--- src/rtl/relu_requant_serial_pkg.sv ---
// Shared definitions for the serial ReLU/requantisation stage.
//   - activation mode codes as seen on the mode input
//   - right shift applied to negative values in LEAKY mode
//   - FSM state encodings for the top-level sequencer
package relu_requant_serial_pkg;

  typedef logic [1:0] mode_t;

  localparam mode_t MODE_SAT   = 2'b00;
  localparam mode_t MODE_RELU  = 2'b01;
  localparam mode_t MODE_LEAKY = 2'b10;
  localparam mode_t MODE_TRUNC = 2'b11;

  localparam int LEAKY_SHIFT = 3;

  localparam logic [0:0] ST_IDLE = 1'b0;
  localparam logic [0:0] ST_BUSY = 1'b1;

endpackage

--- src/rtl/relu_requant_serial_lane.sv ---
// One combinational arithmetic lane: rounding right-shift, activation, clamp.
// Ports:
//   x_i     signed input value (IN_WIDTH)
//   mode_i  activation mode (SAT/RELU/LEAKY/TRUNC)
//   shift_i rounding right-shift amount
//   y_o     signed result (OUT_WIDTH)
//   sat_o   result was clamped (never set in TRUNC)
module relu_requant_lane
  import relu_requant_serial_pkg::*;
#(
  parameter int IN_WIDTH  = 16,
  parameter int OUT_WIDTH = 8,
  parameter int SHIFT_W   = 4
) (
  input  logic [IN_WIDTH-1:0]  x_i,
  input  logic [1:0]           mode_i,
  input  logic [SHIFT_W-1:0]   shift_i,
  output logic [OUT_WIDTH-1:0] y_o,
  output logic                 sat_o
);

  localparam logic signed [IN_WIDTH:0] MAXV = (IN_WIDTH+1)'((1 << (OUT_WIDTH-1)) - 1);
  localparam logic signed [IN_WIDTH:0] MINV = ~MAXV;

  logic signed [IN_WIDTH:0] xe;
  logic signed [IN_WIDTH:0] half;
  logic signed [IN_WIDTH:0] sum;
  logic signed [IN_WIDTH:0] r;
  logic signed [IN_WIDTH:0] a;

  always_comb begin
    // One guard bit keeps x + half from overflowing for any shift amount.
    xe   = {x_i[IN_WIDTH-1], x_i};
    half = (IN_WIDTH+1)'(1) << (shift_i - SHIFT_W'(1));
    sum  = xe + half;
    r    = (shift_i == '0) ? xe : (sum >>> shift_i);

    a = r;
    case (mode_i)
      MODE_RELU:  if (r < 0) a = '0;
      MODE_LEAKY: if (r < 0) a = r >>> LEAKY_SHIFT;
      default:    a = r;
    endcase

    y_o   = a[OUT_WIDTH-1:0];
    sat_o = 1'b0;
    if (mode_i != MODE_TRUNC) begin
      if (a > MAXV) begin
        y_o   = MAXV[OUT_WIDTH-1:0];
        sat_o = 1'b1;
      end else if (a < MINV) begin
        y_o   = MINV[OUT_WIDTH-1:0];
        sat_o = 1'b1;
      end
    end
  end

endmodule

--- src/rtl/relu_requant_serial.sv ---
// Serial activation/requantisation stage. Accepts a vector of CHANNELS
// accumulator values and streams one requantised channel per output
// handshake through a single shared arithmetic lane.
// Ports:
//   clk, rst                    clock, async active-high reset
//   in_valid/in_ready/in_data   input vector handshake, chan0 at LSBs
//   mode, shift                 latched with the vector at accept
//   out_valid/out_ready         output sample handshake
//   out_data/out_chan/out_last  result, channel index, last-channel flag
//   out_sat                     current sample was clamped
//   sat_clear, sat_count        saturation event counter (sticky at max)
//
// state   | meaning
// IDLE    | no vector held, ready for a new one
// BUSY    | streaming channels of the held vector
module relu_requant_serial
  import relu_requant_serial_pkg::*;
#(
  parameter int IN_WIDTH  = 16,
  parameter int OUT_WIDTH = 8,
  parameter int CHANNELS  = 4,
  parameter int SHIFT_W   = 4,
  parameter int CNT_W     = 16,
  localparam int CW       = $clog2(CHANNELS)
) (
  input  logic                         clk,
  input  logic                         rst,
  input  logic                         in_valid,
  output logic                         in_ready,
  input  logic [CHANNELS*IN_WIDTH-1:0] in_data,
  input  logic [1:0]                   mode,
  input  logic [SHIFT_W-1:0]           shift,
  output logic                         out_valid,
  input  logic                         out_ready,
  output logic [OUT_WIDTH-1:0]         out_data,
  output logic [CW-1:0]                out_chan,
  output logic                         out_last,
  output logic                         out_sat,
  input  logic                         sat_clear,
  output logic [CNT_W-1:0]             sat_count
);

  localparam logic [CW-1:0] LAST_CHAN = CW'(CHANNELS - 1);

  logic [0:0]           state_q, state_d;
  logic [IN_WIDTH-1:0]  vec_q [CHANNELS];
  logic [IN_WIDTH-1:0]  vec_d [CHANNELS];
  logic [1:0]           mode_q, mode_d;
  logic [SHIFT_W-1:0]   shift_q, shift_d;
  logic [CW-1:0]        chan_q, chan_d;
  logic [OUT_WIDTH-1:0] data_q, data_d;
  logic                 sat_q, sat_d;
  logic                 valid_q, valid_d;
  logic [CNT_W-1:0]     cnt_q, cnt_d;
  logic                 rdy_en_q;

  logic                 accept, out_hs;
  logic [CW-1:0]        chan_inc;
  logic [IN_WIDTH-1:0]  lane_x;
  logic [1:0]           lane_mode;
  logic [SHIFT_W-1:0]   lane_shift;
  logic [OUT_WIDTH-1:0] lane_y;
  logic                 lane_sat;

  assign out_valid = valid_q;
  assign out_data  = data_q;
  assign out_chan  = chan_q;
  assign out_last  = (chan_q == LAST_CHAN);
  assign out_sat   = sat_q;
  assign sat_count = cnt_q;

  // rdy_en_q keeps in_ready low until the first edge after reset release.
  assign in_ready = rdy_en_q & ((state_q == ST_IDLE) | (valid_q & out_last & out_ready));
  assign accept   = in_valid & in_ready;
  assign out_hs   = valid_q & out_ready;
  assign chan_inc = chan_q + CW'(1);

  relu_requant_lane #(
    .IN_WIDTH (IN_WIDTH),
    .OUT_WIDTH(OUT_WIDTH),
    .SHIFT_W  (SHIFT_W)
  ) u_lane (
    .x_i    (lane_x),
    .mode_i (lane_mode),
    .shift_i(lane_shift),
    .y_o    (lane_y),
    .sat_o  (lane_sat)
  );

  always_comb begin
    state_d = state_q;
    vec_d   = vec_q;
    mode_d  = mode_q;
    shift_d = shift_q;
    chan_d  = chan_q;
    data_d  = data_q;
    sat_d   = sat_q;
    valid_d = valid_q;

    // Lane sees chan0 of the incoming vector at accept, otherwise the next held channel.
    lane_x     = vec_q[chan_inc];
    lane_mode  = mode_q;
    lane_shift = shift_q;
    if (accept) begin
      lane_x     = in_data[IN_WIDTH-1:0];
      lane_mode  = mode;
      lane_shift = shift;
    end

    if (accept) begin
      state_d = ST_BUSY;
      for (int i = 0; i < CHANNELS; i++) vec_d[i] = in_data[i*IN_WIDTH +: IN_WIDTH];
      mode_d  = mode;
      shift_d = shift;
      chan_d  = '0;
      data_d  = lane_y;
      sat_d   = lane_sat;
      valid_d = 1'b1;
    end else if (out_hs && !out_last) begin
      chan_d = chan_inc;
      data_d = lane_y;
      sat_d  = lane_sat;
    end else if (out_hs) begin
      state_d = ST_IDLE;
      valid_d = 1'b0;
      chan_d  = '0;
    end

    cnt_d = cnt_q;
    if (sat_clear) cnt_d = '0;
    else if (out_hs && sat_q && !(&cnt_q)) cnt_d = cnt_q + CNT_W'(1);
  end

  always_ff @(posedge clk or posedge rst) begin
    if (rst) begin
      state_q  <= ST_IDLE;
      for (int i = 0; i < CHANNELS; i++) vec_q[i] <= '0;
      mode_q   <= '0;
      shift_q  <= '0;
      chan_q   <= '0;
      data_q   <= '0;
      sat_q    <= 1'b0;
      valid_q  <= 1'b0;
      cnt_q    <= '0;
      rdy_en_q <= 1'b0;
    end else begin
      state_q  <= state_d;
      vec_q    <= vec_d;
      mode_q   <= mode_d;
      shift_q  <= shift_d;
      chan_q   <= chan_d;
      data_q   <= data_d;
      sat_q    <= sat_d;
      valid_q  <= valid_d;
      cnt_q    <= cnt_d;
      rdy_en_q <= 1'b1;
    end
  end

endmodule

--- config.mk ---
export PLATFORM = ihp-sg13g2
export DESIGN_NAME = relu_requant_serial
export DESIGN_NICKNAME = d
export VERILOG_FILES = /design/src/rtl/relu_requant_serial_pkg.sv /design/src/rtl/relu_requant_serial_lane.sv /design/src/rtl/relu_requant_serial.sv
export SDC_FILE = /design/constraint.sdc
export NUM_CORES = 1
export LEC_CHECK = 0
export BUFFER_PORTS_ARGS = -buffer_cell sg13g2_buf_2
export CELL_PAD_IN_SITES_DETAIL_PLACEMENT = 0
export CELL_PAD_IN_SITES_GLOBAL_PLACEMENT = 1
export CORE_MARGIN = 25
export CORE_UTILIZATION = 50
export CTS_BUF_LIST = sg13g2_buf_2
export DETAILED_ROUTE_END_ITERATION = 16
export MAX_ROUTING_LAYER = Metal4
export PLACE_DENSITY_LB_ADDON = 0.2
export SYNTH_ARGS = -nofsm -noshare
export SYNTH_HDL_FRONTEND = slang
export SYNTH_SLANG_ARGS = --single-unit
--- constraint.sdc ---
create_clock -name clk -period 7.7 [get_ports clk]
set_clock_uncertainty 0.1 [all_clocks]
set_input_delay 2.31 -clock clk [delete_from_list [all_inputs] [get_ports clk]]
set_output_delay 2.31 -clock clk [all_outputs]
set_load 0.02 [all_outputs]
Yosys cells after proc, flatten, opt, wreduce, memory -nomap -nowiden:

Index checks and enable logic that the tools add are counted.

* bits in registers: 99
* latch bits: 0
* bits in writable memories: 0
* memory bits (read-only): 0
* input port bits: 75
* output and inout bits: 30
* word-level logic and storage cells: 75
* memories: 0

* $add $sub $neg: 4
* multiply operators: 0
* div/mod/pow operators: 0
* order comparisons: 4
* equality and inequality tests: 5
* shifts and indexed selects: 2
* multiplexer cells: 28
* bitwise logic cells: 8
* reductions and logical operators: 12

Operators by type and width (number)
* $mux W16: 6
* $mux W8: 5
* $mux W17: 2
* $pmux W17 S2: 1
* $bmux W16 S2: 1
* $add A16 B17 Y17: 1
* $gt A17 B8 Y1 const B: 1
* $lt A17 B1 Y1 const B: 1
* $lt A17 B8 Y1 const B: 1
* $shl A1 B4 Y17 const A: 1
* $sshr A17 B4 Y17: 1
* $add A16 B1 Y16 const B: 1
* $reduce_and A16 Y1: 1
* $mux W1: 8
* $mux W2: 4
* $reduce_bool A2 Y1: 3
* $and A1 B1 Y1: 5
* $eq A2 B2 Y1 const B: 2
* $logic_not A4 Y1: 1
* $mux W4: 1
* $ne A2 B2 Y1 const B: 2
* $sub A4 B1 Y4 const B: 1
* $ge A3 B3 Y1 const B: 1
* $logic_and A1 B1 Y1: 3
* other kinds (8): 9

Logic depth before layout (Yosys ltp):

* depth after elaboration: 21
* depth in mapped cells: 23
* depth with buffers taken out: 17

Modules after synthesis:

Synthesis repeated with hierarchy kept, for this count alone.

* cells, all modules: 891
* area, all modules: 14122.6 um^2

Modules (own cells, without submodules)
* relu_requant_serial: instances 1, cells each 332, area each 8388.0 um^2, sequential area each 4849.9 um^2
* relu_requant_lane: instances 1, cells each 559, area each 5734.7 um^2, sequential area each 0.0 um^2

Worst setup path after synthesis:

No wires, ideal clock.

* path kind: input to output
* start: in out_ready
* end: out in_ready
* arrival time: 2771 ps
* data required time: 5290 ps
* setup slack: 2519 ps
* stages on the path: 4
* path buffers: 1
* cells stage by stage: buf_4 nand3_1 nand2_1 and2_1

* longest elaborated chain between the ends: 3

RTL lines
* start: declaration: line relu_requant_serial.sv:34 `input logic out_ready,`
* $and A1 B1 Y1: line relu_requant_serial.sv:73 `assign in_ready = rdy_en_q & ((state_q == ST_IDLE) | (valid_q & out_last & out_ready));`
* $or A1 B1 Y1: line relu_requant_serial.sv:73
* $and A1 B1 Y1: line relu_requant_serial.sv:73
* end: declaration: line relu_requant_serial.sv:29 `output logic in_ready,`

Every way passes these cells.

Worst setup path in the final report:

* start: in in_valid
* end: reg data_q[4] (netlist: out_data[4])

* longest elaborated chain between the ends: 16
* elaborated cells between the ends (all ways): 25
* those cells by class: 2 x add/sub; 3 x order compare; 3 x eq/ne; 2 x shift; 12 x mux; 1 x bitwise; 2 x reduce/logical

RTL lines
* start: declaration: line relu_requant_serial.sv:28 `input logic in_valid,`
* $and A1 B1 Y1 (*): line relu_requant_serial.sv:74 `assign accept = in_valid & in_ready;`
* $mux W4: line relu_requant_serial.sv:104 `if (accept) begin`
* $sub A4 B1 Y4: line relu_requant_serial_lane.sv:34 `half = (IN_WIDTH+1)'(1) << (shift_i - SHIFT_W'(1));`
* $shl A1 B4 Y17: line relu_requant_serial_lane.sv:34
* $add A16 B17 Y17: line relu_requant_serial_lane.sv:35 `sum = xe + half;`
* $sshr A17 B4 Y17: line relu_requant_serial_lane.sv:36 `r = (shift_i == '0) ? xe : (sum >>> shift_i);`
* $mux W17: line relu_requant_serial_lane.sv:36
* $lt A17 B1 Y1: line relu_requant_serial_lane.sv:40, relu_requant_serial_lane.sv:41
* $mux W16 or $mux W17 (tied branches): line relu_requant_serial_lane.sv:41, relu_requant_serial_lane.sv:40
* $pmux W17 S2: line relu_requant_serial_lane.sv:39 `case (mode_i)`
* $lt A17 B8 Y1: line relu_requant_serial_lane.sv:51 `end else if (a < MINV) begin`
* $mux W8: line relu_requant_serial_lane.sv:51
* $mux W8: line relu_requant_serial_lane.sv:48 `if (a > MAXV) begin`
* $mux W8: line relu_requant_serial_lane.sv:47 `if (mode_i != MODE_TRUNC) begin`
* $mux W8: line relu_requant_serial.sv:119 `end else if (out_hs && !out_last) begin`
* $mux W8: line relu_requant_serial.sv:110 `if (accept) begin`
* end signal: assignment: line relu_requant_serial.sv:152 `data_q <= data_d;`
* end: declaration: line relu_requant_serial.sv:51 `logic [OUT_WIDTH-1:0] data_q, data_d;`

Every way passes the cells marked *; elsewhere a longest branch is shown, timed or not. The select of a mux whose other input is x is not followed.
A chain may end at the register's enable or synchronous reset.

==> summary.txt <==
Overflow left after global routing: 0
DRC Markers: 0
Peak supply drop: 0.00224 V
Setup WS post-layout: 2.07 ns
Io pins: 105
Max cap viols: 0
Failing checks: max-fanout violations
DR vias: 6919
Worst EP arrival: 5.79 ns
Die Area: 0.0465 mm^2
Comb power frac: 60.0%
Worst EP required: 7.86 ns
Ranking of synthesized cells by area: dfrbpq_1, mux2_1, mux4_1
Layout cell share with drive strength beyond 1: 13.0%
Worst R2R Setup Slack: 3.79 ns
IO Port Bufs: 104
Post-cts repair resize count: 0
Final hold vios: 0
Pin count of the biggest net entering global routing: 17
Std-Cell Rows: 43
Worst r2r src: out_valid
Hold-fix buffers, CTS: 0
Initial antenna violation count: 0
Core area: 0.0268 mm^2
Start point of the worst hold path: vec_q[52]
Post-synthesis cell count: 866
FF/Latch Area: 0.00485 mm^2
Fin Setup TNS: 0 ns
Sequential share of power: 34.7%
Fill count: 1516
Synth unique cells: 36
TritonRoute pass-1 iters: 5
Setup CP Type: primary input to flip-flop
Final wirelength: 31100 um
Clock Tree Root: buf_2
Hold depth: 2
Fmax: 178 MHz
Clock Sink Count: 99
Yosys reg bits: 99
Worst hold endpoint: vec_q[52]
Internal Pwr Total: 1.81 mW
Standby leakage power: 829 nW
H-tree Lvls: 4
Crit-path max FO: 8
Psw: 1.26 mW
Die Width: 216 um
Antenna diodes: 0
Max-fanout violation count: 1
Period utilisation layout: 73.1%
RSZ-0062 raised after global routing: false
Crit path capture type: flip-flop
Via/cell ratio: 6.95
Multi-input logic area: 0.00796 mm^2
Metal4 WL: 1610 um
Layout Nets: 1060
Final count of negative-setup-slack endpoints: 0
First-pass GRT wire length: 48300 um
Post-synth top area cell: dfrbpq_1
GPL Wtd Cong: 0.707
Share of the synthesized area in the top cell type: 35.4%
Crit. Startpoint: in_valid
Sw Ratio: 41.1%
Syn Nets: 941
Path depth of the worst reg2reg path: 17
Post-synthesis cell area: 0.0137 mm^2
Number of tap instances: 0
TritonCTS clock tree: done
Final worst path period need: 5.63 ns
WL per Instance: 31.3 um
Actual slew at the worst max-slew pin: 0.509 ns
Max-slew headroom: 79.7%
Seq/Total Area, Yosys: 35.4%
Global-route usage over all layers: 12.5%
Clock Power Share: 5.2%
Final Slew Violations: 0
Height of the die: 216 um
Worst-Skew Late Latency: 0.37 ns
Pwr Density: 210 mW/mm^2
Area grow syn2layout: 6.75%
Total setup buffers inserted after CTS: 0
Place WS: 1.76 ns
Syn Area/Cell: 15.8 um^2
CTS Buffer Depth: 2
Total clock buffers created by CTS: 17
Metal2 WL: 15000 um
Metal3 wire len: 14500 um
DR iter-0 viols: 497
Initial cell density of the core: 51.1%
Reg-to-Reg End: out_data[4]
Detailed Place HPWL: 25600 um
Startpoint types: primary input
Vias in the first global route: 7183
Final ANT Viol Nets: 0
YS warnings: 1
Status: finished, violations left
Worst Hold Class: flip-flop to flip-flop
Worst-path clk slew: 0.09 ns
## per-stage QoR
step | power [mW] | utilization (%) | hold slack [ns] | std cells | area (um^2)
finish | 3.07 | 54.6 | 0.198 | 996 | 14600
global route | 3.28 | 54.6 | 0.212 | 996 | 14600
CTS | 3.04 | 54.6 | 0.203 | 996 | 14600
detailed placement | 2.88 | 53.7 | 0.181 | 966 | 14400
global placement | 2.87 | 53.7 | 0.176 | 966 | 14400
floorplan | 2.51 | - | 0.162 | 866 | 13700
## kinds of logic (layout without fill, tap and decap cells)
logic type	after synthesis	in the layout	synth area share, %
AND/OR/NAND/NOR	319	319	20.8
AO/OA/AOI/OAI	190	190	14.9
multiplexers	125	125	18.9
buffers and inverters	100	230	6.56
flip-flops	99	99	35.4
XOR/XNOR	32	32	3.39
other	1	1	0.0529
## final cells by class
class	instances	area share (%)
Clock inverter	13	0.483
Multi-Input combinational cell	666	54.4
Timing Repair Buffer	175	9.96
Inverter	25	0.967
Tie cell	1	0.0496
Sequential cell	99	33.1
Clock buffer	17	1.05
## placed cells by master, fill, tap and decap left out, types with 29 or more instances in the layout
cell	Yosys	routed
buf_2	18	121
nand3_1	40	40
buf_1	40	71
and2_1	40	40
nand2_1	65	65
inv_1	24	37
dfrbpq_1	99	99
a221oi_1	29	29
o21ai_1	44	44
a21oi_1	63	63
a21o_1	32	32
mux2_1	109	109
nor2_1	71	71
## cells in the mapped netlist (all sizes together)
| cell type | count |
|---|---|
| a21o | 32 |
| a21oi | 66 |
| a221oi | 29 |
| a22oi | 19 |
| and2 | 41 |
| and3 | 15 |
| and4 | 10 |
| buf | 75 |
| dfrbpq | 99 |
| inv | 25 |
| mux2 | 109 |
| mux4 | 16 |
| nand2 | 65 |
| nand2b | 8 |
| nand3 | 40 |
| nand3b | 4 |
| nand4 | 12 |
| nor2 | 71 |
| nor2b | 11 |
| nor3 | 20 |
| nor4 | 10 |
| o21ai | 44 |
| or2 | 7 |
| or3 | 5 |
| tiehi | 1 |
| xnor2 | 14 |
| xor2 | 18 |
## worst max-delay path by stage
stage	end	slack, ns	depth (start not counted)
finish	out_data[4]	2.07	18
global route	out_data[2]	1.86	18
CTS	out_data[2]	2.15	18
detailed placement	out_data[0]	1.76	18
global placement	out_data[2]	1.91	19
floorplan	in_ready	2.52	4
## registers in the layout (all words and copies together) (netlist names)
name and flops:
vec_q 64, sat_count 16, out_data 8, shift_q 4, mode_q 2, out_chan 2
out_sat 1, out_valid 1, rdy_en_q 1
## power by group through the flow
stage          clock network (mW)  registers [mW]  logic [mW]
5_1_grt                     0.182            1.08        2.01
3_5_place_dp                    0            1.08        1.80
6_report                    0.161            1.07        1.84
4_1_cts                     0.164            1.07        1.81
2_1_floorplan                   0            1.06        1.44
3_3_place_gp                    0            1.08        1.79
## per-layer routing
layer | vias to the layer above | GRT usage, % | part of all wire, %
Metal1 | 3447 | - | -
Metal4 | 0 | 0.307 | 5.2
Metal2 | 3214 | 21.2 | 48
Metal5 | - | - | 0
Metal3 | 258 | 15.3 | 47
## worst max-delay path, cell delays in order
cell and delay, ns:
buf_2 0.07, and4_1 0.11, a22oi_1 0.29, buf_1 0.23
buf_1 0.22, mux2_1 0.24, a221oi_1 0.46, inv_4 0.09
nor4_2 0.15, a221oi_1 0.13, a221oi_1 0.36, a221oi_1 0.20
and3_1 0.18, a221oi_1 0.23, and3_1 0.17, nand4_1 0.11
nand2b_1 0.14, a21oi_1 0.09
Note: power is estimated with default switching activity, not from simulation.
